--- config.mk ---
export PLATFORM = asap7
export DESIGN_NAME = time_syn_calc
export DESIGN_NICKNAME = d
export VERILOG_FILES = /design/src/rtl/time_syn_pkg.sv /design/src/rtl/time_syn_delay_filt.sv /design/src/rtl/time_syn_calc.sv
export SDC_FILE = /design/constraint.sdc
export NUM_CORES = 1
export LEC_CHECK = 0
export BUFFER_PORTS_ARGS = -buffer_cell BUFx2_ASAP7_75t_R
export CAP_MARGIN = 20
export CELL_PAD_IN_SITES_DETAIL_PLACEMENT = 0
export CELL_PAD_IN_SITES_GLOBAL_PLACEMENT = 1
export CORE_ASPECT_RATIO = 1.75
export CORE_UTILIZATION = 40
export CORNER = WC
export DETAILED_ROUTE_END_ITERATION = 8
export GPL_TIMING_DRIVEN = 0
export PLACE_DENSITY = 0.81
export REMOVE_ABC_BUFFERS = 1
export SYNTH_ARGS = -nofsm -noshare
export SYNTH_HDL_FRONTEND = slang
export SYNTH_HIERARCHICAL = 1
export SYNTH_MINIMUM_KEEP_SIZE = 0
export SYNTH_SLANG_ARGS = --single-unit
--- constraint.sdc ---
# times in ps, capacitances in fF
create_clock -name i_clk -period 1140 [get_ports i_clk]
set_input_delay 171 -clock i_clk [delete_from_list [all_inputs] [get_ports i_clk]]
set_output_delay 171 -clock i_clk [all_outputs]
set_load 1 [all_outputs]
--- src/rtl/time_syn_pkg.sv ---
// -----------------------------------------------------------------------------
// time_syn_pkg
// Shared types and widths for the time-sync calculator and its delay filter.
//   TIME_W      : width of local / controller time values (ns)
//   DELAY_W     : width of the one-way link delay (ns)
//   syn_state_e : sync FSM state encoding
//   half_rtt()  : one-way delay from a round trip, 64-bit modular
// -----------------------------------------------------------------------------
package time_syn_pkg;

   localparam int TIME_W  = 64;
   localparam int DELAY_W = 32;

   typedef enum logic [1:0] {
      ST_IDLE     = 2'd0,
      ST_REQ      = 2'd1,
      ST_WAIT_RSP = 2'd2,
      ST_ADJUST   = 2'd3
   } syn_state_e;

   // Round trip is measured on the local clock only (T4 - T1), so a wrap of
   // the 64-bit counter between the two stamps is harmless.
   function automatic logic [TIME_W-1:0] half_rtt(input logic [TIME_W-1:0] t4,
                                                  input logic [TIME_W-1:0] t1);
      logic [TIME_W-1:0] rtt;
      rtt = t4 - t1;
      return rtt >> 1;
   endfunction

endpackage

--- src/rtl/time_syn_delay_filt.sv ---
// -----------------------------------------------------------------------------
// time_syn_delay_filt
// Four-sample moving average of accepted link delays. The first sample after
// reset pre-fills the whole window so the average starts at that value
// instead of ramping up from zero. The average is registered: it is valid on
// the cycle after the push.
// Ports:
//   clk_i    : clock
//   rst_i    : synchronous active-high reset
//   push_i   : one-cycle strobe, sample_i enters the window
//   sample_i : accepted raw delay (ns)
//   avg_o    : (sum of last four samples) >> 2
// -----------------------------------------------------------------------------
module time_syn_delay_filt
   import time_syn_pkg::*;
(
   input  logic               clk_i,
   input  logic               rst_i,
   input  logic               push_i,
   input  logic [DELAY_W-1:0] sample_i,
   output logic [DELAY_W-1:0] avg_o
);

   localparam int DEPTH = 4;
   localparam int SUM_W = DELAY_W + 2;

   // win_q[0] is the newest stored sample
   logic [DELAY_W-1:0] win_q [DEPTH];
   logic               primed_q;
   logic [SUM_W-1:0]   sum_d;
   logic [DELAY_W-1:0] avg_q;

   // Sum of the window as it will be after this push: the incoming sample
   // plus the three newest stored ones (the oldest drops out).
   always_comb begin
      sum_d = {2'b00, sample_i};
      if (primed_q) begin
         for (int i = 0; i < DEPTH - 1; i++) begin
            sum_d = sum_d + {2'b00, win_q[i]};
         end
      end else begin
         sum_d = {sample_i, 2'b00};
      end
   end

   genvar gi;
   generate
      for (gi = 0; gi < DEPTH; gi++) begin : g_tap
         always_ff @(posedge clk_i) begin
            if (rst_i) begin
               win_q[gi] <= '0;
            end else if (push_i) begin
               if (!primed_q) begin
                  win_q[gi] <= sample_i;
               end else begin
                  if (gi == 0) begin
                     win_q[gi] <= sample_i;
                  end else begin
                     win_q[gi] <= win_q[(gi == 0) ? 0 : gi - 1];
                  end
               end
            end
         end
      end
   endgenerate

   always_ff @(posedge clk_i) begin
      if (rst_i) begin
         primed_q <= 1'b0;
         avg_q    <= '0;
      end else if (push_i) begin
         primed_q <= 1'b1;
         avg_q    <= sum_d[SUM_W-1:2];
      end
   end

   assign avg_o = avg_q;

endmodule

--- src/rtl/time_syn_calc.sv ---
// -----------------------------------------------------------------------------
// time_syn_calc
// Owns the ToR 64-bit local time. On each slot start it sends a sync request
// stamped with local time (T1), collects the controller's standard time (T2)
// and the echoed T1 (arrival stamped locally as T4), derives one-way delay as
// (T4 - T1) / 2 and loads local time = T2 + delay + period * edges-since-T2.
// In IDLE a broadcast time stamp can also re-load local time using the last
// accepted delay.
//
// Optional feature macro: TIME_SYN_DELAY_FILTER_EN
//   defined   -> accepted delays pass through a 4-sample moving average
//                (time_syn_delay_filt); ADJUST takes two cycles.
//   undefined -> raw delay used directly; ADJUST takes one cycle.
//
// Ports:
//   i_clk, i_rst            : clock, synchronous active-high reset
//   i_syn_start             : slot-start pulse
//   i_recv_std_time/_valid  : controller standard time T2
//   i_recv_return_ts/_valid : echoed request stamp T1
//   i_recv_time_stamp, i_recv_ts_valid : one-way broadcast time
//   o_req_valid, o_req_ts   : sync request pulse and its T1 stamp
//   o_local_time            : corrected local time (ns)
//   o_time_valid            : sticky, set by first accepted adjust
//   o_link_delay            : last accepted one-way delay (ns)
//   o_adj_pulse             : pulse on every local-time load
//   o_timeout               : pulse on response timeout or rejected delay
// -----------------------------------------------------------------------------
module time_syn_calc
   import time_syn_pkg::*;
#(
   parameter logic [7:0]  P_CLK_PERIOD_NS = 8'd4,
   parameter logic [15:0] P_TIMEOUT_CYC   = 16'd2000,
   parameter logic [31:0] P_DELAY_MAX     = 32'd100000
) (
   input  logic               i_clk,
   input  logic               i_rst,
   input  logic               i_syn_start,
   input  logic [TIME_W-1:0]  i_recv_std_time,
   input  logic               i_recv_std_valid,
   input  logic [TIME_W-1:0]  i_recv_return_ts,
   input  logic               i_recv_return_valid,
   input  logic [TIME_W-1:0]  i_recv_time_stamp,
   input  logic               i_recv_ts_valid,
   output logic               o_req_valid,
   output logic [TIME_W-1:0]  o_req_ts,
   output logic [TIME_W-1:0]  o_local_time,
   output logic               o_time_valid,
   output logic [DELAY_W-1:0] o_link_delay,
   output logic               o_adj_pulse,
   output logic               o_timeout
);

   localparam logic [TIME_W-1:0] STEP        = {{(TIME_W-8){1'b0}}, P_CLK_PERIOD_NS};
   localparam logic [TIME_W-1:0] DELAY_LIMIT = {{(TIME_W-DELAY_W){1'b0}}, P_DELAY_MAX};
   localparam logic [15:0]       TIMEOUT_LAST = P_TIMEOUT_CYC - 16'd1;

   syn_state_e         state_q;
   logic [TIME_W-1:0]  local_time_q;
   logic [TIME_W-1:0]  req_ts_q;
   logic [TIME_W-1:0]  t1_q;
   logic [TIME_W-1:0]  t2_q;
   logic [TIME_W-1:0]  t4_q;
   logic [TIME_W-1:0]  bcast_ts_q;
   logic               bcast_pend_q;
   logic               std_flag_q;
   logic               ret_flag_q;
   logic [15:0]        to_cnt_q;
   logic [15:0]        age_q;
   logic               req_valid_q;
   logic               time_valid_q;
   logic               adj_pulse_q;
   logic               timeout_q;
   logic [DELAY_W-1:0] link_delay_q;

   logic               ret_match_d;
   logic [TIME_W-1:0]  delay_raw_d;
   logic               delay_bad_d;
   logic [DELAY_W-1:0] delay_use_d;
   logic [15:0]        n_edges_d;
   logic [TIME_W-1:0]  adj_time_d;
   logic [TIME_W-1:0]  bcast_time_d;
   logic               adj_reject_d;
   logic               adj_load_d;

   // An echo only counts if it carries the stamp of our outstanding request.
   assign ret_match_d  = i_recv_return_valid && (i_recv_return_ts == req_ts_q);
   assign delay_raw_d  = half_rtt(t4_q, t1_q);
   assign delay_bad_d  = delay_raw_d > DELAY_LIMIT;
   // age_q counts edges after T2 capture; the load edge itself adds one.
   assign n_edges_d    = age_q + 16'd1;
   assign adj_time_d   = t2_q + {{(TIME_W-DELAY_W){1'b0}}, delay_use_d}
                       + STEP * {{(TIME_W-16){1'b0}}, n_edges_d};
   // Broadcast stamp is registered one edge before the load, hence + STEP.
   assign bcast_time_d = bcast_ts_q + {{(TIME_W-DELAY_W){1'b0}}, link_delay_q} + STEP;

`ifdef TIME_SYN_DELAY_FILTER_EN
   logic               adj_stage_q;
   logic               filt_push_d;
   logic [DELAY_W-1:0] filt_avg;

   // First ADJUST cycle: screen the raw delay and feed the filter.
   // Second ADJUST cycle: load using the filter's registered average.
   assign filt_push_d  = (state_q == ST_ADJUST) && !adj_stage_q && !delay_bad_d;
   assign delay_use_d  = filt_avg;
   assign adj_reject_d = !adj_stage_q && delay_bad_d;
   assign adj_load_d   = adj_stage_q;

   time_syn_delay_filt u_delay_filt (
      .clk_i    (i_clk),
      .rst_i    (i_rst),
      .push_i   (filt_push_d),
      .sample_i (delay_raw_d[DELAY_W-1:0]),
      .avg_o    (filt_avg)
   );
`else
   assign delay_use_d  = delay_raw_d[DELAY_W-1:0];
   assign adj_reject_d = delay_bad_d;
   assign adj_load_d   = 1'b1;
`endif

   always_ff @(posedge i_clk) begin
      if (i_rst) begin
         state_q      <= ST_IDLE;
         local_time_q <= '0;
         req_ts_q     <= '0;
         t1_q         <= '0;
         t2_q         <= '0;
         t4_q         <= '0;
         bcast_ts_q   <= '0;
         bcast_pend_q <= 1'b0;
         std_flag_q   <= 1'b0;
         ret_flag_q   <= 1'b0;
         to_cnt_q     <= '0;
         age_q        <= '0;
         req_valid_q  <= 1'b0;
         time_valid_q <= 1'b0;
         adj_pulse_q  <= 1'b0;
         timeout_q    <= 1'b0;
         link_delay_q <= '0;
`ifdef TIME_SYN_DELAY_FILTER_EN
         adj_stage_q  <= 1'b0;
`endif
      end else begin
         req_valid_q  <= 1'b0;
         adj_pulse_q  <= 1'b0;
         timeout_q    <= 1'b0;
         bcast_pend_q <= 1'b0;
         local_time_q <= local_time_q + STEP;

         if (std_flag_q) begin
            age_q <= age_q + 16'd1;
         end

         // Pending broadcast load (captured in IDLE on the previous edge)
         if (bcast_pend_q) begin
            local_time_q <= bcast_time_d;
            adj_pulse_q  <= 1'b1;
         end

`ifdef TIME_SYN_DELAY_FILTER_EN
         if (state_q != ST_ADJUST) begin
            adj_stage_q <= 1'b0;
         end
`endif

         case (state_q)
            ST_IDLE: begin
               if (i_recv_ts_valid) begin
                  bcast_ts_q   <= i_recv_time_stamp;
                  bcast_pend_q <= 1'b1;
               end
               if (i_syn_start) begin
                  state_q <= ST_REQ;
               end
            end

            ST_REQ: begin
               req_ts_q    <= local_time_q;
               req_valid_q <= 1'b1;
               std_flag_q  <= 1'b0;
               ret_flag_q  <= 1'b0;
               to_cnt_q    <= '0;
               age_q       <= '0;
               state_q     <= ST_WAIT_RSP;
            end

            ST_WAIT_RSP: begin
               if (i_recv_std_valid) begin
                  t2_q       <= i_recv_std_time;
                  std_flag_q <= 1'b1;
                  age_q      <= '0;
               end
               if (ret_match_d) begin
                  t1_q       <= i_recv_return_ts;
                  t4_q       <= local_time_q;
                  ret_flag_q <= 1'b1;
               end
               // A completing response wins over a timeout on the same edge.
               if ((std_flag_q || i_recv_std_valid) && (ret_flag_q || ret_match_d)) begin
                  state_q <= ST_ADJUST;
               end else if (to_cnt_q == TIMEOUT_LAST) begin
                  timeout_q <= 1'b1;
                  state_q   <= ST_IDLE;
               end else begin
                  to_cnt_q <= to_cnt_q + 16'd1;
               end
            end

            ST_ADJUST: begin
               if (adj_reject_d) begin
                  timeout_q <= 1'b1;
                  state_q   <= ST_IDLE;
               end else if (adj_load_d) begin
                  link_delay_q <= delay_use_d;
                  local_time_q <= adj_time_d;
                  adj_pulse_q  <= 1'b1;
                  time_valid_q <= 1'b1;
                  state_q      <= ST_IDLE;
               end
`ifdef TIME_SYN_DELAY_FILTER_EN
               else begin
                  adj_stage_q <= 1'b1;
               end
`endif
            end

            default: state_q <= ST_IDLE;
         endcase
      end
   end

   assign o_req_valid  = req_valid_q;
   assign o_req_ts     = req_ts_q;
   assign o_local_time = local_time_q;
   assign o_time_valid = time_valid_q;
   assign o_link_delay = link_delay_q;
   assign o_adj_pulse  = adj_pulse_q;
   assign o_timeout    = timeout_q;

endmodule

--- asap7_excerpts/config.mk ---
# From asap7/config.mk (excerpt)
# The design's config.mk overrides what is set with ?=.
export DONT_USE_CELLS          = *x1p*_ASAP7* *xp*_ASAP7*
export DONT_USE_CELLS          += SDF* ICG*
export IO_PLACER_H             ?= M4
export IO_PLACER_V             ?= M5
export MIN_ROUTING_LAYER       ?= M2
export MIN_CLK_ROUTING_LAYER   ?= M4
export MAX_ROUTING_LAYER       ?= M7
--- asap7_excerpts/tech.lef ---
# From asap7/lef/asap7_tech_1x_201209.lef (excerpt)
LAYER M1
  TYPE ROUTING ;
  DIRECTION VERTICAL ;
  PITCH 0.036 ;
  WIDTH 0.018 ;
END M1
LAYER M2
  TYPE ROUTING ;
  DIRECTION HORIZONTAL ;
  WIDTH 0.018 ;
  PITCH 0.045 0.036 ;
END M2
LAYER M3
  TYPE ROUTING ;
  DIRECTION VERTICAL ;
  PITCH 0.036 ;
  WIDTH 0.018 ;
END M3
LAYER M4
  TYPE ROUTING ;
  DIRECTION HORIZONTAL ;
  PITCH 0.048 ;
  WIDTH 0.024 ;
END M4
LAYER M5
  TYPE ROUTING ;
  DIRECTION VERTICAL ;
  PITCH 0.048 ;
  WIDTH 0.024 ;
END M5
LAYER M6
  TYPE ROUTING ;
  DIRECTION HORIZONTAL ;
  PITCH 0.064 ;
  WIDTH 0.032 ;
END M6
LAYER M7
  TYPE ROUTING ;
  DIRECTION VERTICAL ;
  PITCH 0.064 ;
  WIDTH 0.032 ;
  TYPE ROUTING ;
  DIRECTION VERTICAL ;
END M7
# From asap7/lef/asap7sc7p5t_28_R_1x_220121a.lef (excerpt)
SITE asap7sc7p5t
  CLASS CORE ;
  SIZE 0.054 BY 0.270 ;
END asap7sc7p5t
--- asap7_excerpts/setRC.tcl ---
# From asap7/setRC.tcl (excerpt)
# kohm/um and fF/um, for estimates until the routed wires are extracted.
set_layer_rc -layer M2 -resistance 4.62311E-02 -capacitance 1.84542E-01
set_layer_rc -layer M3 -resistance 3.63251E-02 -capacitance 1.53955E-01
set_layer_rc -layer M4 -resistance 2.03083E-02 -capacitance 1.89434E-01
set_layer_rc -layer M5 -resistance 1.93005E-02 -capacitance 1.71593E-01
set_layer_rc -layer M6 -resistance 1.18619E-02 -capacitance 1.76146E-01
set_layer_rc -layer M7 -resistance 1.25311E-02 -capacitance 1.47030E-01
set_wire_rc -signal -resistance 3.23151E-02 -capacitance 1.73323E-01
set_wire_rc -clock -resistance 5.13971E-02 -capacitance 1.44549E-01
--- asap7_excerpts/cells.lib ---
/* Excerpt of the cell library that the flow read, with its values unchanged. Cells: for some kinds
   of gate, the type with the most instances after synthesis (run 1). It also covers part of the
   worst setup path after synthesis (run 1). Delay tables are given for some arcs of that path, cut
   to the rows and columns near its slews and loads. Where several tables fit an arc's edges, the
   slowest sets its delay; tables that set no delay on this path are left out. Units and nominal
   conditions, the same in each file, are given once. Other cells, attributes and tables are
   omitted. */
/* asap7/lib/NLDM/asap7sc7p5t_AO_RVT_SS_nldm_211120.lib.gz */
library (asap7sc7p5t_AO_RVT_SS_nldm_211120) {
  delay_model : table_lookup;
  capacitive_load_unit (1,ff);
  leakage_power_unit : "1pW";
  time_unit : "1ps";
  voltage_unit : "1V";
  input_threshold_pct_fall : 50;
  input_threshold_pct_rise : 50;
  nom_temperature : 100;
  nom_voltage : 0.63;
  output_threshold_pct_fall : 50;
  output_threshold_pct_rise : 50;
  slew_lower_threshold_pct_fall : 10;
  slew_lower_threshold_pct_rise : 10;
  slew_upper_threshold_pct_fall : 90;
  slew_upper_threshold_pct_rise : 90;
  operating_conditions (PVT_0P63V_100C) {
    process : 1;
    temperature : 100;
    voltage : 0.63;
  }
  lu_table_template (delay_template_7x7_x1) {
    variable_1 : input_net_transition;
    variable_2 : total_output_net_capacitance;
  }
  cell (AO32x1_ASAP7_75t_R) {
    area : 0.11664;
    pin (Y) {
      direction : output;
      function : "(A1 * A2 * A3) + (B1 * B2)";
      max_capacitance : 46.08;
      timing () {
        related_pin : "A1";
        timing_sense : positive_unate;
        timing_type : combinational;
        when : "(A2 * A3 * B1 * !B2)";
        cell_rise (delay_template_7x7_x1) {
          index_1 ("10, 20, 40");
          index_2 ("1.44, 2.88, 5.76");
          values ( \
            "39.6965, 49.9621, 68.9755", \
            "42.7514, 53.0324, 72.0478", \
            "48.8006, 59.0967, 78.1425" \
          );
        }
      }
    }
    pin (A1) {
      direction : input;
      capacitance : 0.466978;
    }
    pin (A2) {
      direction : input;
      capacitance : 0.382854;
    }
    pin (A3) {
      direction : input;
      capacitance : 0.431154;
    }
    pin (B1) {
      direction : input;
      capacitance : 0.415392;
    }
    pin (B2) {
      direction : input;
      capacitance : 0.373094;
    }
  }
}
/* asap7/lib/NLDM/asap7sc7p5t_INVBUF_RVT_SS_nldm_220122.lib.gz */
library (asap7sc7p5t_INVBUF_RVT_SS_nldm_211120) {
  cell (BUFx2_ASAP7_75t_R) {
    area : 0.0729;
    leakage_power () {
      value : 1885.9;
    }
    pin (Y) {
      direction : output;
      function : "A";
      max_capacitance : 92.16;
    }
    pin (A) {
      direction : input;
      capacitance : 0.5065;
    }
  }
}
/* asap7/lib/NLDM/asap7sc7p5t_SEQ_RVT_SS_nldm_220123.lib */
library (asap7sc7p5t_SEQ_RVT_SS_nldm_220123) {
  cell (DFFHQNx1_ASAP7_75t_R) {
    area : 0.2916;
    leakage_power () {
      value : 3148.24;
    }
    pin (QN) {
      direction : output;
      function : "IQN";
      max_capacitance : 46.08;
    }
    pin (CLK) {
      direction : input;
      capacitance : 0.446638;
    }
    pin (D) {
      direction : input;
      capacitance : 0.524726;
    }
    ff (IQN,IQNN) {
      clocked_on : "CLK";
      next_state : "!D";
    }
  }
}
/* asap7/lib/NLDM/asap7sc7p5t_SIMPLE_RVT_SS_nldm_211120.lib.gz */
library (asap7sc7p5t_SIMPLE_RVT_SS_nldm_211120) {
  lu_table_template (delay_template_7x7_x1) {
    variable_1 : input_net_transition;
    variable_2 : total_output_net_capacitance;
  }
  cell (AND2x2_ASAP7_75t_R) {
    area : 0.08748;
    pin (Y) {
      direction : output;
      function : "(A * B)";
      max_capacitance : 92.16;
      timing () {
        related_pin : "B";
        timing_sense : positive_unate;
        timing_type : combinational;
        cell_fall (delay_template_7x7_x1) {
          index_1 ("10, 20, 40");
          index_2 ("1.44, 2.88");
          values ( \
            "30.1334, 34.8366", \
            "33.7086, 38.4094", \
            "40.9098, 45.5245" \
          );
        }
      }
    }
    pin (A) {
      direction : input;
      capacitance : 0.447496;
    }
    pin (B) {
      direction : input;
      capacitance : 0.490388;
    }
  }
  cell (FAx1_ASAP7_75t_R) {
    area : 0.20412;
    pin (CON) {
      direction : output;
      function : "(!A * !B) + (!A * !CI) + (!B * !CI)";
      max_capacitance : 46.08;
    }
    pin (SN) {
      direction : output;
      function : "(A * B * !CI) + (A * !B * CI) + (!A * B * CI) + (!A * !B * !CI)";
      max_capacitance : 46.08;
      timing () {
        related_pin : "B";
        timing_sense : positive_unate;
        timing_type : combinational;
        when : "(!A * CI)";
        cell_fall (delay_template_7x7_x1) {
          index_1 ("20, 40, 80");
          index_2 ("2.88, 5.76");
          values ( \
            "127.635, 214.255", \
            "132.965, 219.798", \
            "144.826, 231.718" \
          );
        }
      }
    }
    pin (A) {
      direction : input;
      capacitance : 1.68142;
    }
    pin (B) {
      direction : input;
      capacitance : 1.83977;
    }
    pin (CI) {
      direction : input;
      capacitance : 1.3961;
    }
  }
  cell (NAND2x1_ASAP7_75t_R) {
    area : 0.08748;
    leakage_power () {
      value : 1019.9;
    }
    pin (Y) {
      direction : output;
      function : "(!A) + (!B)";
      max_capacitance : 46.08;
    }
    pin (A) {
      direction : input;
      capacitance : 0.924899;
    }
    pin (B) {
      direction : input;
      capacitance : 0.924444;
    }
  }
  cell (OR5x1_ASAP7_75t_R) {
    area : 0.11664;
    pin (Y) {
      direction : output;
      function : "(A) + (B) + (C) + (D) + (E)";
      max_capacitance : 46.08;
      timing () {
        related_pin : "E";
        timing_sense : positive_unate;
        timing_type : combinational;
        cell_fall (delay_template_7x7_x1) {
          index_1 ("5, 10, 20, 40");
          index_2 ("0.72, 1.44, 2.88");
          values ( \
            "70.6392, 77.7301, 88.9244", \
            "71.802, 78.8959, 90.0949", \
            "73.7134, 80.7947, 91.9709", \
            "76.7967, 83.8743, 95.0801" \
          );
        }
      }
    }
    pin (A) {
      direction : input;
      capacitance : 0.483058;
    }
    pin (B) {
      direction : input;
      capacitance : 0.434739;
    }
    pin (C) {
      direction : input;
      capacitance : 0.433194;
    }
    pin (D) {
      direction : input;
      capacitance : 0.434474;
    }
    pin (E) {
      direction : input;
      capacitance : 0.47167;
    }
  }
  cell (XNOR2x2_ASAP7_75t_R) {
    area : 0.16038;
    pin (Y) {
      direction : output;
      function : "(A * B) + (!A * !B)";
      max_capacitance : 92.16;
      timing () {
        related_pin : "B";
        timing_sense : negative_unate;
        timing_type : combinational;
        when : "!A";
        cell_fall (delay_template_7x7_x1) {
          index_1 ("20, 40, 80");
          index_2 ("1.44, 2.88");
          values ( \
            "55.9515, 61.5495", \
            "61.3654, 66.9726", \
            "69.093, 74.6678" \
          );
        }
      }
    }
    pin (A) {
      direction : input;
      capacitance : 0.902191;
    }
    pin (B) {
      direction : input;
      capacitance : 0.858791;
    }
  }
}
# Word level (Yosys, flattened, before mapping)
# Index checks and enable logic that the tools add are counted.
[classes] addsub=8 bitwise_logic=2 eq_ne=11 n_reduce_logical=15 magnitude_cmp=1 mux=26
[op_table] op="64-bit two-way mux" n=3
[op_table] op="64-bit by 3-bit adder with 64-bit output, second input constant" n=2
[op_table] op="64-bit by 32-bit adder with 64-bit output" n=2
[op_table] op="64-bit by 18-bit adder with 64-bit output" n=1
[op_table] op="64-bit equality test" n=1
[op_table] op="16-bit two-way mux" n=4
[op_table] op="16-bit one-hot mux with 2 select lines" n=2
[op_table] op="64-bit subtractor" n=1
[op_table] op="63-bit by 17-bit greater-than comparator with 1-bit output, second input constant" n=1
[op_table] op="16-bit by 1-bit adder with 16-bit output, second input constant" n=2
[op_table] op="16-bit by 11-bit equality test with 1-bit output, second input constant" n=1
[op_table] op="2-bit AND reduction" n=7
[op_table] op="1-bit two-way mux" n=10
[op_table] op="2-bit inequality test, second input constant" n=5
[op_table] op="2-bit one-hot mux with 4 select lines" n=1
[op_table] op="2-bit two-way mux" n=3
[op_table] op="1-bit one-hot mux with 2 select lines" n=3
[op_table] op="2-bit equality test, second input constant" n=2
[op_table] op="3-bit inequality test, second input constant" n=1
[op_table] op="3-bit AND reduction" n=1
[op_table] op="2-bit by 1-bit equality test with 1-bit output, second input constant" n=1
[op_table] op="1-bit logical AND" n=2
[op_table] op="2-bit zero test" n=1
[op_table] op="1-bit logical OR" n=2
[op_table] op="3 further kinds" n=4
[word_totals] output_inout_bits=164 reg_bits=457

# Depth between registers and ports, before layout
# Gate-level depths: netlist (run 1).
[logic_depth] depth_word=6 mapped_depth=28

# Worst setup path before layout (run 1)
# OpenSTA, ideal clock, no wires.
[synth_path] path_type="reg-to-reg" start="register t1_q[6]" end="register local_time_q[48] (netlist: o_local_time[48])" synth_period_minus_slack_ps=1295.6 t_arrival_ps=1268.1 required_ps=1112.4 stages_incl_launch_ff=25 path_slack_ps=-155.6 path_cell_list="DFFHQNx1 XNOR2x2 AND2x2 OR5x1 AND2x2 AND2x2 AND3x1 OR4x1 BUFx2 FAx1 XOR2x2 AND2x2 AND3x1 AOI21x1 OR3x1 OAI21x1 AO32x1 OA211x2 OA211x2 OA211x2 OAI21x1 OR5x1 XOR2x2 OA211x2 BUFx2"
[synth_between] elab_chain_cells=5
[synth_rtl] element="from (decl)" line="time_syn_calc.sv:60" source="logic [TIME_W-1:0] t1_q;"
[synth_rtl] element="from (signal assigned)" line="time_syn_calc.sv:194" source="t1_q <= i_recv_return_ts;"
[synth_rtl] element="64-bit subtractor *" line="time_syn_pkg.sv:26" source="rtt = t4 - t1;"
[synth_rtl] element="64-bit by 32-bit adder with 64-bit output" line="time_syn_calc.sv:91" source="assign adj_time_d = t2_q + {{(TIME_W-DELAY_W){1'b0}}, delay_use_d}"
[synth_rtl] element="64-bit by 18-bit adder with 64-bit output" line="time_syn_calc.sv:92" source="+ STEP * {{(TIME_W-16){1'b0}}, n_edges_d};"
[synth_rtl] element="64-bit two-way mux *" line="time_syn_calc.sv:210" source="if (adj_reject_d) begin"
[synth_rtl] element="64-bit two-way mux *" line="time_syn_calc.sv:166" source="case (state_q)"
[synth_rtl] element="to (signal assigned)" line="time_syn_calc.sv:148" source="local_time_q <= local_time_q + STEP;"
[synth_rtl] element="to (signal assigned)" line="time_syn_calc.sv:156" source="local_time_q <= bcast_time_d;"
[synth_rtl] element="to (signal assigned)" line="time_syn_calc.sv:215" source="local_time_q <= adj_time_d;"
[synth_rtl] element="to (decl)" line="time_syn_calc.sv:58" source="logic [TIME_W-1:0] local_time_q;"
# Every way passes the cells marked *; elsewhere a longest branch is shown, timed or not.
# A chain may end at the register's enable or synchronous reset.

# Worst setup path after layout (run 1)
[layout_path] start="register t4_q[0]" end="register local_time_q[18] (netlist: o_local_time[18])"
[layout_between] elab_chain_cells=5
[layout_rtl] element="from (decl)" line="time_syn_calc.sv:62" source="logic [TIME_W-1:0] t4_q;"
[layout_rtl] element="from (signal assigned)" line="time_syn_calc.sv:195" source="t4_q <= local_time_q;"
[layout_rtl] element="64-bit subtractor *" line="time_syn_pkg.sv:26"
[layout_rtl] element="via delay_raw_d[17]" line="time_syn_calc.sv:76" source="logic [TIME_W-1:0] delay_raw_d;"
[layout_rtl] element="64-bit by 32-bit adder with 64-bit output" line="time_syn_calc.sv:91"
[layout_rtl] element="64-bit by 18-bit adder with 64-bit output" line="time_syn_calc.sv:92"
[layout_rtl] element="64-bit two-way mux *" line="time_syn_calc.sv:210"
[layout_rtl] element="64-bit two-way mux *" line="time_syn_calc.sv:166"
# The timed path passes the listed nets; every way through them passes the cells marked *.

# The excerpt's cells in the synthesized netlist (run 1)
[synth_cell_usage] lib_cell="DFFHQNx1" n=457 total_area_um2=133.261
[synth_cell_usage] lib_cell="BUFx2" n=435 total_area_um2=31.712
[synth_cell_usage] lib_cell="NAND2x1" n=361 total_area_um2=31.580
[synth_cell_usage] lib_cell="XNOR2x2" n=280 total_area_um2=44.906
[synth_cell_usage] lib_cell="AND2x2" n=248 total_area_um2=21.695
[synth_cell_usage] lib_cell="AO32x1" n=35 total_area_um2=4.082
[synth_cell_usage] lib_cell="OR5x1" n=29 total_area_um2=3.383
[synth_cell_usage] lib_cell="FAx1" n=23 total_area_um2=4.695
[synth_cell_usage] lib_cell="types not in the excerpt (33)" n=2108 total_area_um2=210.069
[synth_cell_usage] lib_cell="all cells" n=3976 total_area_um2=485.383

# Cell delays on the worst setup path before layout (run 1)
# OpenSTA, ideal clock, no wires.
[synth_launch] path_type="reg-to-reg" launch_clk_at_ps=0.0
[synth_path_arcs] lib_cell="DFFHQNx1" pins="CLK to QN" edges="rise to rise" in_slew_ps=0.0 fanout=7 output_load_fF=3.99 arc_delay_ps=95.4 out_arrival_ps=95.4
[synth_path_arcs] lib_cell="XNOR2x2" pins="B to Y" edges="rise to fall" in_slew_ps=73.6 fanout=5 output_load_fF=2.83 arc_delay_ps=73.2 out_arrival_ps=168.6
[synth_path_arcs] lib_cell="AND2x2" pins="A to Y" edges="fall to fall" in_slew_ps=26.5 fanout=2 output_load_fF=0.90 arc_delay_ps=35.5 out_arrival_ps=204.1
[synth_path_arcs] lib_cell="OR5x1" pins="E to Y" edges="fall to fall" in_slew_ps=13.0 fanout=1 output_load_fF=0.44 arc_delay_ps=69.6 out_arrival_ps=273.7
[synth_path_arcs] lib_cell="AND2x2" pins="A to Y" edges="fall to fall" in_slew_ps=22.9 fanout=3 output_load_fF=1.94 arc_delay_ps=37.7 out_arrival_ps=311.4
[synth_path_arcs] lib_cell="AND2x2" pins="B to Y" edges="fall to fall" in_slew_ps=17.9 fanout=3 output_load_fF=2.43 arc_delay_ps=36.2 out_arrival_ps=347.6
[synth_path_arcs] lib_cell="AND3x1" pins="B to Y" edges="fall to fall" in_slew_ps=20.2 fanout=1 output_load_fF=0.51 arc_delay_ps=25.6 out_arrival_ps=373.2
[synth_path_arcs] lib_cell="OR4x1" pins="B to Y" edges="fall to fall" in_slew_ps=11.3 fanout=1 output_load_fF=0.51 arc_delay_ps=52.8 out_arrival_ps=426.0
[synth_path_arcs] lib_cell="BUFx2" pins="A to Y" edges="fall to fall" in_slew_ps=20.2 fanout=3 output_load_fF=3.28 arc_delay_ps=38.8 out_arrival_ps=464.8
[synth_path_arcs] lib_cell="FAx1" pins="B to SN" edges="fall to fall" in_slew_ps=23.7 fanout=5 output_load_fF=4.02 arc_delay_ps=162.9 out_arrival_ps=627.6
[synth_path_arcs] lib_cell="XOR2x2" pins="B to Y" edges="fall to rise" in_slew_ps=127.6 fanout=2 output_load_fF=1.39 arc_delay_ps=78.0 out_arrival_ps=705.6
[synth_path_arcs] lib_cell="AND2x2" pins="B to Y" edges="rise to rise" in_slew_ps=24.1 fanout=2 output_load_fF=1.06 arc_delay_ps=32.7 out_arrival_ps=738.3
[synth_path_arcs] lib_cell="AND3x1" pins="A to Y" edges="rise to rise" in_slew_ps=16.2 fanout=1 output_load_fF=0.89 arc_delay_ps=36.7 out_arrival_ps=775.0
[synth_path_arcs] lib_cell="AOI21x1" pins="A2 to Y" edges="rise to fall" in_slew_ps=22.4 fanout=2 output_load_fF=1.45 arc_delay_ps=18.6 out_arrival_ps=793.6
[synth_path_arcs] lib_cell="OR3x1" pins="A to Y" edges="fall to fall" in_slew_ps=25.3 fanout=2 output_load_fF=1.31 arc_delay_ps=49.2 out_arrival_ps=842.8
[synth_path_arcs] lib_cell="OAI21x1" pins="A2 to Y" edges="fall to rise" in_slew_ps=24.8 fanout=2 output_load_fF=1.25 arc_delay_ps=23.4 out_arrival_ps=866.2
[synth_path_arcs] lib_cell="AO32x1" pins="A1 to Y" edges="rise to rise" in_slew_ps=31.4 fanout=3 output_load_fF=1.81 arc_delay_ps=48.8 out_arrival_ps=915.0
[synth_path_arcs] lib_cell="OA211x2" pins="C to Y" edges="rise to rise" in_slew_ps=35.8 fanout=2 output_load_fF=0.91 arc_delay_ps=43.7 out_arrival_ps=958.7
[synth_path_arcs] lib_cell="OA211x2" pins="A1 to Y" edges="rise to rise" in_slew_ps=19.0 fanout=3 output_load_fF=2.03 arc_delay_ps=44.5 out_arrival_ps=1003.3
[synth_path_arcs] lib_cell="OA211x2" pins="A1 to Y" edges="rise to rise" in_slew_ps=26.7 fanout=2 output_load_fF=1.83 arc_delay_ps=46.1 out_arrival_ps=1049.3
[synth_path_arcs] lib_cell="OAI21x1" pins="A2 to Y" edges="rise to fall" in_slew_ps=25.3 fanout=7 output_load_fF=3.71 arc_delay_ps=29.6 out_arrival_ps=1078.9
[synth_path_arcs] lib_cell="OR5x1" pins="C to Y" edges="fall to fall" in_slew_ps=45.2 fanout=1 output_load_fF=0.89 arc_delay_ps=76.1 out_arrival_ps=1155.0
[synth_path_arcs] lib_cell="XOR2x2" pins="B to Y" edges="fall to rise" in_slew_ps=28.6 fanout=1 output_load_fF=0.48 arc_delay_ps=52.2 out_arrival_ps=1207.1
[synth_path_arcs] lib_cell="OA211x2" pins="A2 to Y" edges="rise to rise" in_slew_ps=14.4 fanout=1 output_load_fF=0.51 arc_delay_ps=35.7 out_arrival_ps=1242.8
[synth_path_arcs] lib_cell="BUFx2" pins="A to Y" edges="rise to rise" in_slew_ps=16.4 fanout=1 output_load_fF=0.52 arc_delay_ps=25.2 out_arrival_ps=1268.1
[synth_capture] t_arrival_ps=1268.1 required_ps=1112.4 path_slack_ps=-155.6

==> results.sh, run 1 <==
export IMPL_synth_seq_area_share_pct=27.5
export IMPL_cts_sinks=457
export IMPL_grt_pass1_vias=32582
export IMPL_ys_types=41
export IMPL_yosysMostFrequentCell="DFFHQNx1"
export IMPL_synth_area_leaders="DFFHQNx1 (27%), XNOR2x2 (9.3%), OA211x2 (8.1%)"
export IMPL_synth_simple_area_share_pct=22.9
export IMPL_via_count=36450
export IMPL_drt_wl_total_mm=14.3
export IMPL_setup_ws_ps=-185
export IMPL_io_pins=362
export IMPL_hold_violations=0
export IMPL_max_slew_margin_pct=14.8
export IMPL_synth_ff_type="DFFHQNx1"
export IMPL_worstPathRequired_ps=1252
export IMPL_grt_overflow_total=0
export IMPL_hp_class="register to register"
export IMPL_critPathMaxStageDelay_ps=99
export IMPL_dpl_hpwl_mm=11.5
export IMPL_fmax_mhz=755
export IMPL_core_mm2=0.00121
export IMPL_synth_adder_area_share_pct=2.78
export IMPL_synth_common_cells="DFFHQNx1 (457), BUFx2 (435), NAND2x1 (361)"
export IMPL_synth_xor_area_share_pct=12.7
export IMPL_slew_viol_final=0
export IMPL_route_m4_wl_mm=1.44
export IMPL_worst_pin_slew_ps=273
export IMPL_synth_compound_area_share_pct=24.4
export IMPL_m2_length_mm=4.97
export IMPL_final_antenna_net_count=0
export IMPL_die_w_um=28.3
export IMPL_grt_util_m2_pct=25.4
export IMPL_cp_end_kind="register"
export IMPL_min_period_ps=1325
export IMPL_route_m3_wl_mm=7.17
export IMPL_use_m4_pct=3.71
export IMPL_rows=170
export IMPL_setup_viol=98
export IMPL_routedWlPerCell_um=3.11
export IMPL_dr_pass1_iters=4
export IMPL_avgSynthCellArea_um2=0.122
export IMPL_drt_initial_drc_count=737
export IMPL_finalSetupTns_ps=-12975
export IMPL_synth_top_cell_area_share_pct=27.5
export IMPL_layout_drive_gt1_share_pct=46.3
export IMPL_place_congestion=0.649
export IMPL_cpMostUsedCell="BUFx12f"
export IMPL_fin_cells=4587
export IMPL_synth_seq_cells=457
export IMPL_setup_worst_path_start_class="register"
export IMPL_grt_pass1_wl_mm=20.1
export IMPL_yosys_area_top_type="DFFHQNx1"
export IMPL_cts_tree="done"
export IMPL_cts_htree_levels=1
export IMPL_vdd_drop_max_v=0.00148
export IMPL_path_class="register to register"
export IMPL_drc=0
export IMPL_max_cap_violations=0
export IMPL_via_per_inst=7.95
export IMPL_slowest_stage="OR5x2"
export IMPL_clock_latency_ps=123
export IMPL_area_delta_synth_final_pct=11.4
export IMPL_start_util_pct=40.2
export IMPL_hold_buffers=0
export IMPL_placed_cells=4406
export IMPL_grt_start_max_net_pins=55
export IMPL_rsz0062_at_grt="true"
export IMPL_grt_usage_pct=12.1
export IMPL_cts_root_buffer="BUFx16f"
export IMPL_postSynthCellCount=3976
export IMPL_clk_path_buf_depth=3
export IMPL_yosys_warnings=32
export IMPL_grt_busiest_layer="M3"
export IMPL_status="finished, violations left"
export IMPL_synth_comb_area_leader="compound AO/OA/AOI/OAI gates"
export IMPL_die_h_um=48.1
export IMPL_cts_buffers=25
export IMPL_use_m3_pct=26.1
export IMPL_async_reset_ff_share_pct=0
export IMPL_violations="negative setup slack"
export IMPL_layout_worst_path_cycle_share_pct=116
export IMPL_worstPathMaxFanout=6
export IMPL_clock_skew_ps=14.3
export IMPL_powerDensity_mw_per_mm2=1750
export IMPL_antennaDiodeCount=0
export IMPL_cp_arrival_ps=1437
export IMPL_cts_reportedPaths_clkPinSlew_ps=25
export IMPL_place_port_buffers=361
export IMPL_netlist_area_um2=485
export IMPL_die_area_mm2=0.00136
export IMPL_static_leakage_power_uw=8.45
export IMPL_final_nets=4364
==> sequential cells by signal, indices dropped and copies added (netlist names) <==
signal and count:
age_q 16, o_adj_pulse 1, t4_q 64, std_flag_q 1
o_timeout 1, to_cnt_q 16, ret_flag_q 1, o_link_delay 32
o_req_valid 1, o_time_valid 1, o_local_time 64, t1_q 64
bcast_pend_q 1, bcast_ts_q 64, t2_q 64, o_req_ts 64
state_q 2
==> metal layers <==
layer  up-vias  share of wire (%)
M1       13764                  -
M2       20236                 35
M3        2111                 50
M4         337                 10
M5           2                5.0
M6           0                  0
M7           -                  0
==> worst paths after layout <==
| check | start | slack, ps | endpoint | depth (start not counted) |
|---|---|---|---|---|
| max | t4_q[0] | -185 | o_local_time[18] | 28 |
| min | ret_flag_q | 76 | ret_flag_q | 1 |
| max reg2reg | t4_q[0] | -185 | o_local_time[18] | 28 |
| min reg2reg | ret_flag_q | 76 | ret_flag_q | 1 |
==> power breakdown <==
group          internal, uW  switching, uW  total (uW)
clock network           195            146         341
logic                  93.3           77.7         178
registers               401           23.3         426
==> area by class of cell <==
type / count / area, um2
sequential: 457 / 133
fill: 6204 / 666
timing repair buffer: 574 / 57.7
clock buffer: 31 / 12.1
multi-input combinational: 2727 / 307
timing repair inverter: 1 / 0.117
tap: 426 / 12.4
clock inverter: 14 / 2.35
inverter: 357 / 15.9
==> repair_timing <==
action / 4_1_cts / 5_1_grt
gates resized for setup: 146 / 37
gates cloned: 10 / 0
setup buffers: 111 / 23
pin swaps: 126 / 48
setup endpoints to repair: 98 / 98
==> worst max-delay path, delay by kind of cell (launching register included) <==
family | cells | cell delay [ps]
adders and majority gates | 1 | 49
and+or+nand+nor | 10 | 609
DFF | 1 | 83
AOI/OAI and AO/OA | 6 | 243
buffers and inverters | 10 | 267
xor gates and xnor gates | 1 | 53
==> cell usage in the layout, fill, tap and decap left out, types with 45 or more instances in the layout <==
master and n:
OR3x1 129, AND4x1 45, OR4x1 45, NAND2x1 361, DFFHQNx1 454, INVx1 350, BUFx2 439, AND2x2 239
OA21x2 89, OA211x2 338, XNOR2x2 280, AND3x1 125, OR2x2 110, XOR2x2 104, MAJx2 67, AO21x1 214
NOR2x1 102, BUFx6f 52, OAI21x1 71, AO22x1 119
==> cells by family after synthesis <==
group / after synthesis
adders and majority gates: 90
DFF: 457
and+or+nand+nor: 1235
AOI/OAI and AO/OA: 1017
buffers and inverters: 793
xor gates and xnor gates: 384
==> per-stage QoR <==
step	hold WS (ps)	power (uW)	cell area (um2)	setup slack [ps]	utilization, %
CTS	76.6	946	539	-183	44.7
detailed placement	75.5	608	508	-407	42.0
finish	76.4	944	541	-185	44.8
global route	80.8	967	541	-226	44.8
floorplan	72.3	568	454	-781	-
global placement	75.7	619	492	-1443	40.8
(Power assumes the default switching activity.)
==> run 2, diff against run 1 <==
--- a/config.mk
+++ b/config.mk
@@ -12,9 +12,10 @@
 export CORE_ASPECT_RATIO = 1.75
 export CORE_UTILIZATION = 40
 export CORNER = WC
+export CTS_CLUSTER_DIAMETER = 8
 export DETAILED_ROUTE_END_ITERATION = 8
 export GPL_TIMING_DRIVEN = 0
-export PLACE_DENSITY = 0.81
+export PLACE_DENSITY = 0.79
 export REMOVE_ABC_BUFFERS = 1
 export SYNTH_ARGS = -nofsm -noshare
 export SYNTH_HDL_FRONTEND = slang
==> constraint.sdc (replaced) <==
# times in ps, capacitances in fF
create_clock -name i_clk -period 1302 [get_ports i_clk]
set_input_delay 195.3 -clock i_clk [delete_from_list [all_inputs] [get_ports i_clk]]
set_output_delay 195.3 -clock i_clk [all_outputs]
set_load 1 [all_outputs]
==> run 2 against run 1 <==
Compared with the run above:
- the run still ends with negative setup slack unresolved
- maximum frequency barely moved
- sequential cell count is the same
- combinational power shrank 15%
- sequential share of layout area grew 0.16 points
- sequential power down 12%
- first-iteration DRC count grew 1.4%
- clock skew is 2.5 ps higher
- clock-buffer cell count increased by 6
- design area decreased by 0.67%
- core utilization shrank 0.30 points
- clock power grew 5%
- final cell count shrank 0.63%
- critical endpoint is now o_local_time[58]
- largest power group unchanged
==> results.sh, run 2 (synthesis gave the netlist of run 1 again) <==
export IMPL_status="finished, violations left"
export IMPL_violations="negative setup slack"
export IMPL_cts_buffers=30
export IMPL_max_slew_margin_pct=15.4
export IMPL_via_per_inst=7.94
export IMPL_io_pins=362
export IMPL_path_class="register to register"
export IMPL_clock_latency_ps=130
export IMPL_place_congestion=0.645
export IMPL_grt_pass1_vias=32294
export IMPL_area_delta_synth_final_pct=10.7
export IMPL_critPathMaxStageDelay_ps=83
export IMPL_grt_overflow_total=0
export IMPL_vdd_drop_max_v=0.00115
export IMPL_routedWlPerCell_um=3.09
export IMPL_slew_viol_final=0
export IMPL_setup_worst_path_start_class="register"
export IMPL_powerDensity_mw_per_mm2=1640
export IMPL_worstPathRequired_ps=1403
export IMPL_final_antenna_net_count=0
export IMPL_static_leakage_power_uw=8.24
export IMPL_cts_root_buffer="BUFx16f"
export IMPL_cts_sinks=457
export IMPL_clock_skew_ps=16.8
export IMPL_hold_buffers=0
export IMPL_drt_initial_drc_count=747
export IMPL_fin_util_pct=44.5
export IMPL_reg2reg_depth=30
export IMPL_hold_path_depth=1
export IMPL_start_util_pct=40.2
export IMPL_clk_path_buf_depth=3
export IMPL_slowest_stage="DFFHQNx1"
export IMPL_finalSetupTns_ps=-195
export IMPL_die_area_mm2=0.00136
export IMPL_cpMostUsedCell="MAJx2"
export IMPL_layout_worst_path_cycle_share_pct=102
export IMPL_p_total_uw=882
export IMPL_cts_htree_levels=1
export IMPL_layout_common_cells="DFFHQNx1 (455), BUFx2 (428), NAND2x1 (361), INVx1 (350), OA211x2 (338)"
export IMPL_core_mm2=0.00121
export IMPL_rsz0062_at_grt="true"
export IMPL_grt_pass1_wl_mm=19.8
export IMPL_cts_tree="done"
export IMPL_cp_arrival_ps=1425
export IMPL_critPathTopFamily="adder cells"
export IMPL_dr_pass1_iters=4
export IMPL_die_h_um=48.1
export IMPL_cts_reportedPaths_clkPinSlew_ps=27
export IMPL_setup_ws_ps=-21.9
export IMPL_hp_class="register to register"
export IMPL_final_nets=4329
export IMPL_max_cap_violations=0
export IMPL_fillers=6283
export IMPL_grt_usage_pct=11.9
export IMPL_antennaDiodeCount=0
export IMPL_worstPathMaxFanout=6
export IMPL_min_period_ps=1324
export IMPL_dpl_hpwl_mm=11.5
export IMPL_die_w_um=28.3
export IMPL_fin_cells=4558
export IMPL_hold_violations=0
export IMPL_place_port_buffers=361
export IMPL_placed_cells=4408
export IMPL_final_common_cell="DFFHQNx1"
export IMPL_grt_start_max_net_pins=59
export IMPL_place_ws_ps=-235
export IMPL_cp_num_buf_inv=7
export IMPL_fmax_mhz=755
export IMPL_setup_viol=13
export IMPL_cp_end_kind="register"
export IMPL_drt_wl_total_mm=14.1
export IMPL_via_count=36173
export IMPL_worst_pin_slew_ps=271
export IMPL_cp_depth=30
export IMPL_layout_drive_gt1_share_pct=45.4
export IMPL_drc=0
export IMPL_rows=170
==> run 2: changes by cell type in the layout (fill, tap and decap cells not counted), sizes merged <==
cell	previous run	this run
BUF	605	572
CKINVDC	4	15
INV	368	361
==> run 2: repair_timing <==
action / 4_1_cts / 5_1_grt
setup buffers: 67 / 24
gates cloned: 1 / 3
resized for setup: 18 / 21
endpoints found under the setup margin: 40 / 43
pin swaps: 53 / 58
==> run 2: routing by layer <==
| layer | wire [um] | part of all wire, % | vias up | track usage [%] |
|---|---|---|---|---|
| M1 | - | - | 13699 | - |
| M2 | 4850 | 34 | 20175 | 24.8 |
| M3 | 7180 | 51 | 1985 | 25.9 |
| M4 | 1460 | 10 | 308 | 3.84 |
| M5 | 593 | 4.2 | 4 | 3.19 |
| M6 | 0 | 0 | 2 | 0.00458 |
| M7 | 13 | 0.092 | - | 0.173 |
==> run 2: layout make-up <==
cell class | instances | area (um2) | area share [%]
clock inverter | 19 | 5.38 | 1.00
tap | 426 | 12.4 | 2.31
sequential | 457 | 133 | 24.8
multi-input combinational | 2727 | 305 | 56.8
clock buffer | 37 | 14.7 | 2.74
timing repair buffer | 535 | 50.0 | 9.30
inverter | 357 | 16.0 | 2.99
==> run 2: path summary, 6_finish.rpt <==
check | start | to | slack, ps
worst max-delay path | t4_q[0] | o_local_time[58] | -22
worst min-delay path | ret_flag_q | ret_flag_q | 78
worst max register to register | t4_q[0] | o_local_time[58] | -22
worst min register to register | ret_flag_q | ret_flag_q | 78
==> run 2: where the power goes <==
group	internal, uW	total, uW	switching (uW)
clock	213	357	143
combinational	78.8	152	66.5
sequential	352	373	20.4
==> run 2: per-stage QoR <==
| step | cell area [um2] | hold WS (ps) |
|---|---|---|
| 4_1_cts | 534 | 77.6 |
| 3_5_place_dp | 508 | 76.5 |
| 3_3_place_gp | 492 | 75.7 |
| 5_1_grt | 537 | 81.2 |
| 2_1_floorplan | 454 | 72.3 |
| 6_report | 537 | 77.7 |
==> run 3, diff against run 2 <==
--- a/config.mk
+++ b/config.mk
@@ -10,12 +10,13 @@
 export CELL_PAD_IN_SITES_DETAIL_PLACEMENT = 0
 export CELL_PAD_IN_SITES_GLOBAL_PLACEMENT = 1
 export CORE_ASPECT_RATIO = 1.75
-export CORE_UTILIZATION = 40
+export CORE_UTILIZATION = 48
 export CORNER = WC
 export CTS_CLUSTER_DIAMETER = 8
 export DETAILED_ROUTE_END_ITERATION = 8
 export GPL_TIMING_DRIVEN = 0
-export PLACE_DENSITY = 0.79
+export MAX_ROUTING_LAYER = M5
+export PLACE_DENSITY = 0.9
 export REMOVE_ABC_BUFFERS = 1
 export SYNTH_ARGS = -nofsm -noshare
 export SYNTH_HDL_FRONTEND = slang
==> run 3 against run 2 <==
Compared with the run above:
- the run still ends with negative setup slack unresolved
- combinational power is essentially flat
- critical path type unchanged
- clock power shrank 18%
- largest cell class unchanged
- die area shrank 16%
==> results.sh, run 3 (synthesis gave the netlist of run 1 again) <==
export IMPL_status="finished, violations left"
export IMPL_violations="negative setup slack"
export IMPL_cts_root_buffer="BUFx8"
export IMPL_die_area_mm2=0.00115
export IMPL_rsz0062_at_grt="true"
export IMPL_place_port_buffers=361
export IMPL_p_sw_uw=224
export IMPL_static_leakage_power_uw=8.14
export IMPL_drc=0
export IMPL_worstPathRequired_ps=1432
export IMPL_cts_tree="done"
export IMPL_m2_length_mm=4.56
export IMPL_hold_violations=0
export IMPL_dr_pass1_iters=4
export IMPL_swShare_pct=27.4
export IMPL_io_pins=362
export IMPL_core_mm2=0.00100
export IMPL_min_period_ps=1324
export IMPL_drt_wl_total_mm=13.4
export IMPL_seq_power_share_pct=45.7
export IMPL_cts_sinks=457
export IMPL_placed_cells=4289
export IMPL_die_w_um=26.0
export IMPL_via_per_inst=8.11
export IMPL_slowest_stage="FAx1"
export IMPL_finalSetupTns_ps=-147
export IMPL_layout_common_cells="DFFHQNx1 (455), BUFx2 (429), NAND2x1 (361), INVx1 (350), OA211x2 (338)"
export IMPL_path_cells="XNOR2x2 > AND2x2 > OR5x1 > AND2x2 > AND2x2 > AND3x1 > OR4x1 > FAx1 > BUFx3 > XOR2x2 > AND2x2 > AND3x1 > AOI21x1 > OR3x1 > OAI21x1 > AO32x1 > OA211x2 > OA211x2 > OA211x2 > OAI21x1 > BUFx6f > OR5x1 > XOR2x2 > OA211x2"
export IMPL_place_congestion=0.775
export IMPL_vdd_drop_max_v=0.000874
export IMPL_final_common_cell="DFFHQNx1"
export IMPL_grt_pass1_vias=32115
export IMPL_area_delta_synth_final_pct=8.86
export IMPL_grt_pass1_wl_mm=19.2
export IMPL_path_class="register to register"
export IMPL_cts_buffers=29
export IMPL_max_slew_margin_pct=22.6
export IMPL_hold_path_depth=1
export IMPL_worst_pin_slew_ps=248
export IMPL_power_frac_clock_pct=35.8
export IMPL_via_count=35973
export IMPL_grt_usage_pct=17.6
export IMPL_cts_reportedPaths_clkPinSlew_ps=29
export IMPL_fin_util_pct=52.7
export IMPL_final_antenna_net_count=0
export IMPL_setup_viol=12
export IMPL_power_frac_comb_pct=18.5
export IMPL_intPower_uw=584
export IMPL_antennaDiodeCount=0
export IMPL_setup_ws_ps=-21.9
export IMPL_cts_htree_levels=1
export IMPL_cp_end_kind="register"
export IMPL_final_nets=4326
export IMPL_reg2reg_depth=24
export IMPL_start_util_pct=48.4
export IMPL_grt_overflow_total=0
export IMPL_slew_viol_final=0
export IMPL_cp_arrival_ps=1454
export IMPL_max_cap_violations=0
export IMPL_critPathMaxStageDelay_ps=101
export IMPL_hp_class="register to register"
export IMPL_p_total_uw=816
export IMPL_fmax_mhz=755
export IMPL_rows=155
export IMPL_grt_start_max_net_pins=57
export IMPL_layout_worst_path_cycle_share_pct=102
export IMPL_layout_drive_gt1_share_pct=45.3
export IMPL_place_ws_ps=-227
export IMPL_fin_cells=4438
export IMPL_worstPathMaxFanout=7
export IMPL_clock_latency_ps=160
export IMPL_routedWlPerCell_um=3.01
export IMPL_route_m3_wl_mm=6.86
export IMPL_dpl_hpwl_mm=10.8
export IMPL_powerDensity_mw_per_mm2=1540
export IMPL_setup_worst_path_start_class="register"
export IMPL_drt_initial_drc_count=822
export IMPL_clock_skew_ps=23.2
export IMPL_route_m4_wl_mm=1.37
export IMPL_die_h_um=44.1
export IMPL_hold_buffers=0
export IMPL_clk_path_buf_depth=3
[run 3: through the flow]
stage / cell area [um2] / hold WS (ps)
finish: 528 / 77.4
detailed placement: 504 / 75.5
floorplan: 454 / 72.3
CTS: 527 / 74.5
global placement: 489 / 75.4
global route: 528 / 71.0
[run 3: repair_timing]
| action | CTS | global route |
|---|---|---|
| gates resized for setup | 41 | 9 |
| setup buffers | 78 | 15 |
| gates cloned | 5 | 0 |
| setup endpoints to repair | 73 | 45 |
| hold endpoints to repair | 0 | 0 |
| pin swaps | 61 | 55 |
[run 3: worst max-delay path, delay by kind of cell (launching register included)]
kind                     cells  cell delay (ps)
buffers and inverters        2               90
flip-flops                   1              101
adder cells (fa/ha/maj)      1              101
XOR/XNOR                     3              182
AND/OR/NAND/NOR             10              501
AO/OA/AOI/OAI                8              314
[run 3: power groups by stage]
| stage | logic (uW) | registers, uW | clock network (uW) |
|---|---|---|---|
| after floorplan | 117 | 381 | 0 |
| after global placement | 156 | 385 | 0 |
| after detailed placement | 148 | 384 | 0 |
| after CTS | 151 | 373 | 293 |
| after global routing | 157 | 374 | 304 |
| final | 151 | 373 | 292 |
[run 3: area by class of cell]
| type | instances | area (um2) |
|---|---|---|
| Multi-Input combinational cell | 2727 | 305 |
| Sequential cell | 457 | 133 |
| Timing Repair inverter | 1 | 0.0875 |
| Clock buffer | 39 | 11.2 |
| Tap cell | 310 | 9.04 |
| Inverter | 357 | 15.9 |
| Clock inverter | 15 | 4.17 |
| Timing Repair Buffer | 532 | 49.5 |
| Fill cell | 5182 | 475 |
[run 3: final timing paths]
path / startpoint / endpoint / slack [ps]
worst min-delay path: ret_flag_q / ret_flag_q / 77
worst max-delay path: t1_q[6] / o_local_time[44] / -22
worst min register to register: ret_flag_q / ret_flag_q / 77
worst max register to register: t1_q[6] / o_local_time[44] / -22
[run 3: per-layer routing]
metal | global-route usage (%) | vias to the layer above | share of wire, %
M7 | - | - | 0
M6 | - | 0 | 0
M5 | 3.49 | 0 | 4.2
M4 | 3.73 | 329 | 10
M3 | 29.8 | 2084 | 51
M2 | 28.2 | 19868 | 34
M1 | - | 13692 | -
